## src/rtl/pipe_pkg.sv

```systemverilog
// Shared types and constants for the elastic pipeline stage register.
// Statistics counters are built only when PIPE_STAGE_STATS_EN is defined.
package pipe_pkg;

    localparam int unsigned PIPE_CTRL_W = 14;
    localparam int unsigned PIPE_DATA_W = 175;
    localparam int unsigned PIPE_CNT_W  = 16;

    // Occupancy of the stage: nothing, main entry only, main plus skid entry
    typedef enum logic [1:0] {
        ST_EMPTY = 2'd0,
        ST_FULL  = 2'd1,
        ST_SKID  = 2'd2
    } pipe_state_e;

    // Bit offsets of the decode->execute control bundle
    localparam int unsigned IDEX_REGWRITE      = 13;
    localparam int unsigned IDEX_ALUSRC        = 12;
    localparam int unsigned IDEX_RESULTSRC_LSB = 10;
    localparam int unsigned IDEX_MEMWRITE      = 9;
    localparam int unsigned IDEX_JUMP          = 8;
    localparam int unsigned IDEX_BRANCH        = 7;
    localparam int unsigned IDEX_ALUCTRL_LSB   = 3;
    localparam int unsigned IDEX_JALSRC        = 2;
    localparam int unsigned IDEX_USRC          = 1;
    localparam int unsigned IDEX_UOCTRL        = 0;

    // Decode->execute control bundle, MSB first matching the offsets above
    typedef struct packed {
        logic       reg_write;
        logic       alu_src;
        logic [1:0] result_src;
        logic       mem_write;
        logic       jump;
        logic       branch;
        logic [3:0] alu_ctrl;
        logic       jal_src;
        logic       u_src;
        logic       uo_ctrl;
    } idex_ctrl_t;

endpackage

```

## src/rtl/pipe_stage_stats.sv

```systemverilog
// Saturating stall/bubble/flush cycle counters for one pipeline stage.
// Instantiated by pipe_stage_reg only when PIPE_STAGE_STATS_EN is defined.
module pipe_stage_stats
    import pipe_pkg::*;
#(
    parameter int unsigned CNT_W = PIPE_CNT_W
)(
    input  logic             CLK,
    input  logic             CLR,
    input  logic             stall_i,
    input  logic             bubble_i,
    input  logic             flush_i,
    output logic [CNT_W-1:0] stall_cnt_o,
    output logic [CNT_W-1:0] bubble_cnt_o,
    output logic [CNT_W-1:0] flush_cnt_o
);

    logic [CNT_W-1:0] stall_q,  stall_d;
    logic [CNT_W-1:0] bubble_q, bubble_d;
    logic [CNT_W-1:0] flush_q,  flush_d;

    function automatic logic [CNT_W-1:0] sat_inc(input logic [CNT_W-1:0] v, input logic en);
        return (en && (v != '1)) ? v + CNT_W'(1) : v;
    endfunction

    // Next counter values: increment on condition, stick at all-ones
    always_comb begin
        stall_d  = sat_inc(stall_q,  stall_i);
        bubble_d = sat_inc(bubble_q, bubble_i);
        flush_d  = sat_inc(flush_q,  flush_i);
    end

    // Counter registers, cleared only by CLR
    always_ff @(posedge CLK or posedge CLR) begin
        if (CLR) begin
            stall_q  <= '0;
            bubble_q <= '0;
            flush_q  <= '0;
        end else begin
            stall_q  <= stall_d;
            bubble_q <= bubble_d;
            flush_q  <= flush_d;
        end
    end

    assign stall_cnt_o  = stall_q;
    assign bubble_cnt_o = bubble_q;
    assign flush_cnt_o  = flush_q;

endmodule

```

## src/rtl/pipe_stage_reg.sv

```systemverilog
// Elastic pipeline stage register: valid/ready handshake, 2-entry skid buffer,
// synchronous flush, registered in_ready. Control bundle reads zero when empty.
// Optional statistics counters enabled by defining PIPE_STAGE_STATS_EN.
module pipe_stage_reg
    import pipe_pkg::*;
#(
    parameter int unsigned CTRL_W = PIPE_CTRL_W,
`ifdef PIPE_STAGE_STATS_EN
    parameter int unsigned CNT_W  = PIPE_CNT_W,
`endif
    parameter int unsigned DATA_W = PIPE_DATA_W
)(
    input  logic              CLK,
    input  logic              CLR,
    input  logic              flush_i,
    input  logic              in_valid,
    output logic              in_ready,
    input  logic [CTRL_W-1:0] in_ctrl,
    input  logic [DATA_W-1:0] in_data,
    output logic              out_valid,
    input  logic              out_ready,
    output logic [CTRL_W-1:0] out_ctrl,
`ifdef PIPE_STAGE_STATS_EN
    output logic [CNT_W-1:0]  stall_cnt,
    output logic [CNT_W-1:0]  bubble_cnt,
    output logic [CNT_W-1:0]  flush_cnt,
`endif
    output logic [DATA_W-1:0] out_data
);

    pipe_state_e       state_q,     state_d;
    logic [CTRL_W-1:0] main_ctrl_q, main_ctrl_d;
    logic [DATA_W-1:0] main_data_q, main_data_d;
    logic [CTRL_W-1:0] skid_ctrl_q, skid_ctrl_d;
    logic [DATA_W-1:0] skid_data_q, skid_data_d;
    logic              out_valid_q, out_valid_d;
    logic              in_ready_q,  in_ready_d;
    logic              accept_c;
    logic              consume_c;

    // Next-state and entry movement; ctrl is zeroed whenever a slot becomes empty
    always_comb begin
        state_d     = state_q;
        main_ctrl_d = main_ctrl_q;
        main_data_d = main_data_q;
        skid_ctrl_d = skid_ctrl_q;
        skid_data_d = skid_data_q;
        accept_c    = in_valid & in_ready_q;
        consume_c   = out_valid_q & out_ready;

        if (flush_i) begin
            state_d     = ST_EMPTY;
            main_ctrl_d = '0;
            skid_ctrl_d = '0;
        end else begin
            unique case (state_q)
                ST_EMPTY: begin
                    if (accept_c) begin
                        state_d     = ST_FULL;
                        main_ctrl_d = in_ctrl;
                        main_data_d = in_data;
                    end
                end
                ST_FULL: begin
                    if (accept_c && consume_c) begin
                        main_ctrl_d = in_ctrl;
                        main_data_d = in_data;
                    end else if (accept_c) begin
                        state_d     = ST_SKID;
                        skid_ctrl_d = in_ctrl;
                        skid_data_d = in_data;
                    end else if (consume_c) begin
                        state_d     = ST_EMPTY;
                        main_ctrl_d = '0;
                    end
                end
                ST_SKID: begin
                    if (consume_c) begin
                        state_d     = ST_FULL;
                        main_ctrl_d = skid_ctrl_q;
                        main_data_d = skid_data_q;
                        skid_ctrl_d = '0;
                    end
                end
                default: begin
                    state_d     = ST_EMPTY;
                    main_ctrl_d = '0;
                    skid_ctrl_d = '0;
                end
            endcase
        end

        out_valid_d = (state_d != ST_EMPTY);
        in_ready_d  = (state_d != ST_SKID);
    end

    // State, payload and handshake registers
    always_ff @(posedge CLK or posedge CLR) begin
        if (CLR) begin
            state_q     <= ST_EMPTY;
            main_ctrl_q <= '0;
            main_data_q <= '0;
            skid_ctrl_q <= '0;
            skid_data_q <= '0;
            out_valid_q <= 1'b0;
            in_ready_q  <= 1'b1;
        end else begin
            state_q     <= state_d;
            main_ctrl_q <= main_ctrl_d;
            main_data_q <= main_data_d;
            skid_ctrl_q <= skid_ctrl_d;
            skid_data_q <= skid_data_d;
            out_valid_q <= out_valid_d;
            in_ready_q  <= in_ready_d;
        end
    end

    assign in_ready  = in_ready_q;
    assign out_valid = out_valid_q;
    assign out_ctrl  = main_ctrl_q;
    assign out_data  = main_data_q;

`ifdef PIPE_STAGE_STATS_EN
    pipe_stage_stats #(
        .CNT_W (CNT_W)
    ) u_stats (
        .CLK          (CLK),
        .CLR          (CLR),
        .stall_i      (out_valid_q & ~out_ready),
        .bubble_i     (~out_valid_q),
        .flush_i      (flush_i),
        .stall_cnt_o  (stall_cnt),
        .bubble_cnt_o (bubble_cnt),
        .flush_cnt_o  (flush_cnt)
    );
`endif

endmodule

```

## config.mk

```make
export PLATFORM = asap7
export DESIGN_NAME = pipe_stage_reg
export DESIGN_NICKNAME = d
export VERILOG_FILES = /design/src/rtl/pipe_pkg.sv /design/src/rtl/pipe_stage_stats.sv /design/src/rtl/pipe_stage_reg.sv
export SDC_FILE = /design/constraint.sdc
export NUM_CORES = 1
export LEC_CHECK = 0
export ABC_AREA = 1
export BUFFER_PORTS_ARGS = -buffer_cell BUFx2_ASAP7_75t_R
export CAP_MARGIN = 10
export CORE_MARGIN = 1
export CORE_UTILIZATION = 40
export CORNER = WC
export DETAILED_ROUTE_END_ITERATION = 8
export REMOVE_ABC_BUFFERS = 1
export SYNTH_ARGS = -nofsm -noshare
export SYNTH_HDL_FRONTEND = slang
export SYNTH_SLANG_ARGS = --single-unit
export TNS_END_PERCENT = 5
```

## constraint.sdc

```tcl
# times in ps, capacitances in fF
create_clock -name CLK -period 3050 [get_ports CLK]
set_clock_uncertainty 20 [all_clocks]
set_input_delay 305 -clock CLK [delete_from_list [all_inputs] [get_ports CLK]]
set_output_delay 305 -clock CLK [all_outputs]
set_load 10 [all_outputs]
```

==> summary.md, run 1 <==
| Metric | Value |
|---|---|
| Status | finished clean |
| Maximum VDD drop | approximately 0.93 mV |
| Arrival time at the worst endpoint | slightly below 1000 ps |
| Rows | 100 |
| Achievable Freq | roughly 1100 MHz |
| CTS tree | built |
| M3 WL | approximately 3 mm |
| Synth Warn # | 1 |
| Overall Power | 0.545 mW |
| Net count, final | about 3000 |
| Clk pin slew, worst setup/hold paths | around 24 ps |
| Final ANT Viol Nets | 0 |
| Hold-fix buffers, CTS | 0 |
| Syn avg cell area | about 0.13 sq um |
| Hold Crit Class | register to register |
| CP Max Fanout | 77 |
| Starting Density | 40.5% |
| R2R cell count | 6 |
| I/O Buffers | around 380 |
| Number of distinct library cells after synthesis | 23 |
| Cells after Synth | 2222 |
| Worst-case clock buffer depth | 3 |
| Routed vias | approximately 21000 |
| H-tree depth | 1 |
| Leading area contributor after synthesis | DFFASRHQNx1 |
| Post_cts resized | 0 |
| M4 wire length | 666 microns |
| Clock net sink count | about 380 |
| Final count of pins violating max slew | 0 |
| Tmin final | just under 900 ps |
| Synth area leaders | DFFASRHQNx1, OAI21x1, AO21x1 |
| Area growth, synth to finish | 17.7% |
| DIE AREA | 859 sq um |
| Post-route clock period utilization | a little under 30% |
| Via/cell ratio | 6.58 |
| Total grt overflow | 0 |
| Post-DP HPWL | between 4 and 5 mm |
| Pin count of the biggest net entering global routing | between 80 and 90 |
| Internal reg-to-reg setup slack | roughly 2200 ps |
| Die W | about 29 microns |
| Worst Hold End | out_data[20] |
| Initial drt markers | ~500 |
| DR pass1 iterations | 4 |
| Pleak | around 3100 nW |
| Final hold violation count | 0 |
| Drc violations | 0 |
| Wire length on M2 | ~2.6 mm |
| Root buffer cell | BUFx8 |
| HP Start | skid_data_q[20] |
| Global-route wire length before repair | just over 10 mm |
| Part of the Yosys area used for sequential elements | between 40% and 50% |
| Vias in the first global route | 18900 |
| Core Area | roughly 740 sq um |
| WL final | approximately 6.5 mm |
| Worst slew pin tran | between 200 and 300 ps |
| Clock latency on the worst-skew pair | approximately 140 ps |
| Req. time, crit path | about 3100 ps |
| Post-synthesis cell area | around 300 sq um |
| Yosys reg bits | about 380 |
| Diode count | 0 |
| Startpoint types | register |
| Postcts setup bufs | 0 |
| WL/cell | 2.06 microns |
| Max_slew headroom | 14.7% |
| Share of cells above drive strength 1 | between 10% and 20% |
| Crit path capture type | register |
| Routability cong. | ~0.55 |
| P per Cell Area | about 1600 nW/um^2 |
| Max-Cap Viols | 0 |
| Synth top area share | around half |
| Setup_tns | 0 ps |
| RSZ-0062 raised after global routing | false |
| Total global routing track utilization | under 10% |
| Hold path depth | 2 |
| Io pins | slightly below 400 |
| Worst setup path class | register to register |
| Die Ht | between 20 and 30 microns |
| Final Setup Violations | 0 |
| RR Endpoint | skid_data_q[174] |
| CTS Buf Count | 24 |
| FF-to-FF Start | state_q[1] |
## cell type report
class	instances	area, sq um
clock buffer	40	10.1
clock inverter	2	0.394
tie	382	16.7
sequential	382	145
tap	251	7.32
inverter	481	21.2
timing repair buffer	415	31.3
fill	3804	385
multi-input combinational	1210	120
## cells in the mapped netlist
cell         number
INVx1           476
DFFASRHQNx1     382
OAI21x1         380
AO21x1          323
NOR2x1          314
BUFx2            95
NAND2x1          66
OA21x2           42
AND2x2           31
BUFx3            27
AOI21x1          17
BUFx6f           16
NAND3x1          16
AND3x1           14
BUFx4f            9
INVx2             4
NAND2x2           4
AOI22x1           1
BUFx12f           1
INVx3             1
NOR2x2            1
OR2x2             1
TIEHIx1           1
## critical path, stage by stage (launching register included)
cell	delay, ps
DFFASRHQNx1	178
NAND2x2	59
NOR2x1	36
NAND2x2	110
BUFx5	142
BUFx5	141
OA21x2	73
## where the power goes
| group | internal (mW) | switching (mW) |
|---|---|---|
| registers | 0.179 | 0.0218 |
| logic | 0.0740 | 0.172 |
| clock network | 0.0543 | 0.0415 |
## how the worst max path moves through the flow
stage | slack (ps) | start | end | cells after the start
3_5_place_dp | 2073 | in_valid | skid_data_q[174] | 7
3_3_place_gp | 2074 | in_valid | skid_data_q[174] | 7
5_1_grt | 2140 | state_q[1] | skid_data_q[174] | 6
6_report | 2163 | state_q[1] | skid_data_q[174] | 6
4_1_cts | 2192 | state_q[1] | skid_data_q[174] | 6
2_1_floorplan | 413 | CLR | in_ready | 1
## kinds of logic (layout without fill, tap and decap cells)
family | count (synthesis) | after routing | share of synthesized area (%)
buf+inv | 629 | 938 | 11.4
flops | 382 | 382 | 48.5
compound gates | 763 | 763 | 26.5
simple gates | 447 | 447 | 13.6
other cells | 1 | 382 | 0.0147
## layout by cell type (no fill, tap or decap)
cell type / n
INVx1: 475
BUFx2: 391
DFFASRHQNx1: 382
TIEHIx1: 382
OAI21x1: 380
AO21x1: 323
NOR2x1: 314
NAND2x1: 66
OA21x2: 42
AND2x2: 31
BUFx16f: 22
AOI21x1: 17
NAND3x1: 16
AND3x1: 14
BUFx5: 12
BUFx3: 10
BUFx8: 8
BUFx10: 7
BUFx6f: 5
INVx2: 4
NAND2x2: 4
INVx3: 2
INVx4: 1
NOR2x2: 1
OR2x2: 1
AOI22x1: 1
CKINVDCx8: 1
## flip-flops by register name, indices dropped and copies added (netlist names)
name         cells
in_ready         1
out_ctrl        14
out_data       175
out_valid        1
skid_ctrl_q     14
skid_data_q    175
state_q          2
## metrics by stage
stage / hold slack (ps) / util [%] / setup slack, ps / std cells / area, sq um
floorplan: 73.4 / - / 413 / 2455 / 302
global placement: 74.5 / 46.3 / 2074 / 3121 / 341
detailed placement: 74.9 / 46.3 / 2073 / 3121 / 341
CTS: 70.3 / 47.7 / 2192 / 3163 / 351
global route: 76.5 / 47.7 / 2140 / 3163 / 351
finish: 70.9 / 47.7 / 2163 / 3163 / 351
## layer usage
layer  part of all wire [%]  vias to the layer above  GRT usage (%)
M1                        -                     7810              -
M2                       40                    11600           22.8
M3                       45                     1173           16.9
M4                       10                      232           2.43
M5                      4.2                        2           2.13
M6                        0                        0              0
M7                        0                        -              0
Note: power is estimated with default switching activity, not from simulation.
==> inputs of run 2 (changes only) <==
clock period = 890 ps   (was 3050 ps; I/O delays follow)
==> run 2 against run 1 <==
  * Non-clock buffer count up 268
  * Count of clock-buffer cells in the layout down 5
  * Sequential share of layout area down 2.1 points
  * Critical endpoint is now out_data[60]
  * First-iteration DRC count down 14%
  * Sequential power rose to 3.4 times the previous value
  * Wire length up 4.4%
  * Combinational power rose to 3.5 times the previous value
==> summary.md, run 2 (synthesis gave the netlist of run 1 again) <==
| Metric | Value |
|---|---|
| Hold path depth | 5 |
| DR pass1 iterations | 4 |
| Cells along the critical path | OA21x2 -> NAND2x1 -> BUFx5 -> BUFx5 -> OAI21x1 -> OAI21x1 |
| Final count of pins violating max slew | 0 |
| Max-Cap Viols | 0 |
| Share of cells above drive strength 1 | 25.4% |
| Origin of the worst setup path | state_q[1] |
| Io pins | just under 400 |
| Via/cell ratio | roughly 6.4 |
| WL final | just under 7 mm |
| Crit-path slowest cell | DFFASRHQNx1 |
| Worst setup path class | register to register |
| RR Endpoint | out_data[60] |
| Total global routing track utilization | 9.47% |
| Comb pwr share | around 46% |
| Arrival time at the worst endpoint | roughly 760 ps |
| Area growth, synth to finish | 24.0% |
| Clock net sink count | about 380 |
| Routed vias | roughly 22000 |
| Die W | approximately 29 microns |
| GR Layer Usage M2 | about 22% |
| DIE AREA | roughly 860 sq um |
| Most used routing layer | M2 |
| Pleak | between 3000 and 4000 nW |
| Register share of total power | 36.9% |
| Crit path capture type | register |
| Internal reg-to-reg setup slack | 202 ps |
| Fill cell count | roughly 3900 |
| Net Sw Power | 0.810 mW |
| Pin count of the biggest net entering global routing | between 80 and 90 |
| Diode count | 0 |
| Req. time, crit path | approximately 960 ps |
| Rows | 100 |
| FF-to-FF Start | state_q[1] |
| Final hold violation count | 0 |
| Clk pin slew, worst setup/hold paths | between 20 and 25 ps |
| M3 WL | 3.23 mm |
| Worst Hold End | out_data[151] |
| Clock latency on the worst-skew pair | between 100 and 150 ps |
| CTS Buf Count | 24 |
| Most frequent cells in the layout | BUFx2, INVx1, DFFASRHQNx1, TIEHIx1, OAI21x1 |
| Maximum VDD drop | 3.93 mV |
| Core Area | ~740 sq um |
| Drc violations | 0 |
| P per Cell Area | approximately 5000 nW/um^2 |
| Cell-internal power | between 1 and 1.5 mW |
| Worst-case clock buffer depth | 3 |
| Post-DP HPWL | about 4.7 mm |
| Root buffer cell | BUFx8 |
| Tmin final | 688 ps |
| I/O Buffers | about 380 |
| Cell family with most CP delay | buffers and inverters |
| M4 wire length | 771 microns |
| Worst path buffer plus inverter count | 2 |
| M3 track utilization from global routing | between 10% and 20% |
| Routability cong. | between 0.5 and 0.6 |
| Worst slew pin tran | 282 ps |
| Switching Share | a little over two fifths |
| Starting Density | 40.5% |
| Initial drt markers | between 400 and 500 |
| Overall Power | 1.86 mW |
| Final ANT Viol Nets | 0 |
| H-tree depth | 1 |
| Fin util | about half |
| Max_slew headroom | between 10% and 20% |
| Hold Crit Class | primary input to register |
| Most common cell after layout, fill and taps aside | BUFx2 |
| Global-route wire length before repair | around 11 mm |
| R2R cell count | 6 |
| GRT M4 Usage | around 3.2% |
| Clock share of power | between 10% and 20% |
| Status | finished clean |
| RSZ-0062 raised after global routing | false |
| Post-route clock period utilization | 77.3% |
| CP Max Fanout | between 50 and 60 |
| Startpoint types | register |
| Net count, final | ~3400 |
| Post_cts resized | 0 |
| Vias in the first global route | 20800 |
| Achievable Freq | 1450 MHz |
| CTS tree | built |
| WL/cell | 1.99 microns |
| Die Ht | 29.3 microns |
| HP Start | in_data[151] |
| Critical Path Max Stage Delay | between 150 and 200 ps |
| Wire length on M2 | between 2 and 3 mm |
| Total grt overflow | 0 |
| Final Setup Violations | 0 |
## run 2: changes by cell type in the layout (fill, tap and decap cells not counted), sizes merged
cell,change
CKINVDC,+1
BUF,+263
## run 2: how the worst max path moves through the flow
stage	endpoint	slack [ps]	depth (start not counted)
after global routing	out_data[94]	181	6
final	out_data[60]	202	6
after floorplan	out_data[0]	-1554	4
after global placement	out_data[94]	232	6
after detailed placement	out_data[36]	228	6
after CTS	out_data[89]	215	6
## run 2: cell type report
| class | instances | area (sq um) | share of cell area (%) |
|---|---|---|---|
| Sequential cell | 382 | 145 | 39.1 |
| Clock buffer | 35 | 9.07 | 2.45 |
| Timing Repair Buffer | 683 | 50.7 | 13.7 |
| Clock inverter | 3 | 0.773 | 0.209 |
| Multi-Input combinational cell | 1210 | 120 | 32.3 |
| Tap cell | 251 | 7.32 | 1.98 |
| Tie cell | 382 | 16.7 | 4.52 |
| Inverter | 481 | 21.2 | 5.72 |
## run 2: worst min-delay path: cells and delay by family
| family | cells | cell delay (ps) |
|---|---|---|
| buffers and inverters | 2 | 51 |
| AO/OA/AOI/OAI | 2 | 36 |
| AND/OR/NAND/NOR | 1 | 15 |
## run 2: metrics by stage
stage / setup WS, ps / TNS, ps / cell area, sq um / hold WS (ps) / instances
floorplan: -1554 / -806839 / 302 / 73.4 / 2455
finish: 202 / 0 / 370 / 5.91 / 3427
detailed placement: 228 / 0 / 342 / 74.9 / 3138
CTS: 215 / 0 / 370 / 0.0532 / 3423
global route: 181 / 0 / 370 / 0.0137 / 3427
global placement: 232 / 0 / 342 / 74.7 / 3138
## run 2: routing by layer
metal  vias up  part of all wire (%)
M1        8342                     -
M3        1201                    47
M7           -                     0
M4         244                    11
M5           0                   3.9
M2       12200                    37
M6           0                     0
## run 2: power groups by stage
stage | Combinational (mW) | Sequential, mW | Clock, mW
finish | 0.862 | 0.687 | 0.310
CTS | 0.866 | 0.688 | 0.316
global route | 0.901 | 0.696 | 0.328
global placement | 0.843 | 0.693 | 0
detailed placement | 0.848 | 0.695 | 0
floorplan | 0.766 | 0.693 | 0
## run 2: what timing repair did
| action | in CTS | in global routing |
|---|---|---|
| setup endpoints to repair | 0 | 0 |
| setup buffers | 0 | 0 |
| hold buffers | 247 | 4 |
| endpoints found under the hold margin | 424 | 4 |
==> inputs of run 3 (changes only) <==
clock period = 583 ps   (was 890 ps; I/O delays follow)
==> run 3 against run 2 <==
  * Wire length is 4.4% higher
  * Critical path depth unchanged
  * Hold slack gained 0.28 ps
  * Die area unchanged
  * Via count is 8.5% higher
  * Sequential power grew 53%
  * Register-to-register slack got worse by 150 ps
  * Global-route usage up 0.46 points
  * Fmax rose by 30%
  * Setup slack worse by 150 ps
  * Clock power is 55% higher
  * Combinational power grew 61%
==> summary.md, run 3 (synthesis gave the netlist of run 1 again) <==
| Metric | Value |
|---|---|
| Post-route clock period utilization | 91.0% |
| GR Layer Usage M2 | a little under a quarter |
| Diode count | 0 |
| Vias in the first global route | around 23000 |
| Internal reg-to-reg setup slack | around 52 ps |
| Achievable Freq | around 1900 MHz |
| Via/cell ratio | around 6.2 |
| Final hold violation count | 0 |
| RR Endpoint | out_data[15] |
| Most frequent cell on the critical path | OAI21x1 |
| Worst slew pin tran | 283 ps |
| Hold Crit Class | primary input to register |
| Area growth, synth to finish | 34.0% |
| Pin count of the biggest net entering global routing | 63 |
| Post-DP HPWL | 4.84 mm |
| Most frequent cells in the layout | BUFx2, INVx1, DFFASRHQNx1, TIEHIx1, OAI21x1 |
| Cells along the critical path | AND2x2 -> NOR2x1 -> BUFx6f -> BUFx5 -> OAI21x1 -> OAI21x1 |
| CTS tree | built |
| Startpoint types | register |
| Status | finished clean |
| Final Setup Violations | 0 |
| Core Area | 736 sq um |
| Tmin final | 531 ps |
| Routed vias | between 20000 and 25000 |
| Drc violations | 0 |
| Most common cell after layout, fill and taps aside | BUFx2 |
| Share of cells above drive strength 1 | 33.7% |
| DR pass1 iterations | 4 |
| R2R cell count | 6 |
| Root buffer cell | BUFx8 |
| Total grt overflow | 0 |
| Worst setup path class | register to register |
| Hold Slack | 6.19 ps |
| Io pins | just under 400 |
| RSZ-0062 raised after global routing | false |
| Total global routing track utilization | roughly 10% |
| Max-Cap Viols | 0 |
| Net count, final | approximately 3800 |
| FF-to-FF Start | state_q[1] |
| CTS Buf Count | 24 |
| CP Max Fanout | 33 |
| Req. time, crit path | between 600 and 700 ps |
| Starting Density | 40.5% |
| Origin of the worst setup path | state_q[1] |
| DIE AREA | 859 sq um |
| Max_slew headroom | around an eighth |
| H-tree depth | 1 |
| Final ANT Viol Nets | 0 |
| Clk pin slew, worst setup/hold paths | between 20 and 25 ps |
| Die Ht | 29.3 microns |
| Crit-path slowest cell | DFFASRHQNx1 |
| Final count of pins violating max slew | 0 |
| Worst-case clock buffer depth | 3 |
| Routability cong. | about 0.55 |
| GRT M4 Usage | about 2.9% |
| Die W | about 29 microns |
| Most used routing layer | M2 |
| Pleak | about 3700 nW |
| P per Cell Area | between 7000 and 8000 nW/um^2 |
| Initial drt markers | around 430 |
| Critical Path Max Stage Delay | 140 ps |
| M3 track utilization from global routing | between 20 and 25% |
| Arrival time at the worst endpoint | just over 600 ps |
| WL/cell | around 1.9 microns |
| Clock latency on the worst-skew pair | 141 ps |
| Fin util | between 50% and 60% |
| Postcts setup bufs | 0 |
| Rows | 100 |
| Clock net sink count | between 300 and 400 |
| Crit path capture type | register |
| Maximum VDD drop | 5.47 mV |
| Worst Setup EP | out_data[15] |
| I/O Buffers | around 380 |
| WL final | approximately 7.1 mm |
| Global-route wire length before repair | 11.5 mm |
[run 3: cell count changes in the layout (fill, tap and decap cells not counted), sizes merged]
| cell | change |
|---|---|
| CKINVDC | -1 |
| INV | +3 |
| BUF | +397 |
[run 3: layout make-up]
type                    instances  area [sq um]
well taps                     251          7.32
flip-flops and latches        382           145
clock buffers                  37          9.17
clock inverters                 5         0.744
fillers                      3881           336
tie cells                     382          16.7
multi-input cells            1210           120
inverters                     481          21.2
repair buffers               1078          80.6
[run 3: worst min-delay path by stage]
stage	startpoint	end	slack, ps	cells after the start
5_1_grt	in_data[79]	out_data[79]	0.4	6
6_report	in_data[171]	out_data[171]	6	6
2_1_floorplan	in_data[122]	skid_data_q[122]	53	1
3_3_place_gp	out_data[11]	out_data[11]	75	3
4_1_cts	in_data[119]	skid_data_q[119]	0.006	6
3_5_place_dp	out_data[48]	out_data[48]	75	3
[run 3: timing repair]
item	CTS	global route
setup endpoints to repair	0	0
hold buffers	620	1
hold endpoints to repair	416	1
[run 3: where the power goes]
group          internal, mW  total (mW)  switching, mW
clock network         0.261       0.482          0.220
logic                 0.460        1.39          0.928
registers             0.934        1.05          0.114
total                  1.65        2.92           1.26
[run 3: metrics by stage]
| step | cells | cell area (sq um) | power (mW) | worst slack, ps | setup TNS, ps |
|---|---|---|---|---|---|
| after CTS | 3825 | 400 | 2.93 | 55.0 | 0 |
| after floorplan | 2455 | 302 | 2.06 | -1861 | -1029660 |
| final | 3826 | 400 | 2.92 | 52.4 | 0 |
| after global placement | 3163 | 345 | 2.35 | 65.5 | 0 |
| after detailed placement | 3163 | 345 | 2.36 | 61.1 | 0 |
| after global routing | 3826 | 400 | 3.02 | 37.6 | 0 |
[run 3: critical path: cells and delay by family, from the launching register on]
kind                   cells  cell delay (ps)
buffers and inverters      2              160
flip-flops                 1              140
AND/OR/NAND/NOR            2               88
AO/OA/AOI/OAI              2               49
[run 3: metal layers]
layer | wire length [microns] | vias up
M7 | 0 | -
M6 | 0 | 0
M5 | 252 | 2
M4 | 729 | 235
M3 | 3490 | 1319
M2 | 2650 | 13100
M1 | - | 9136
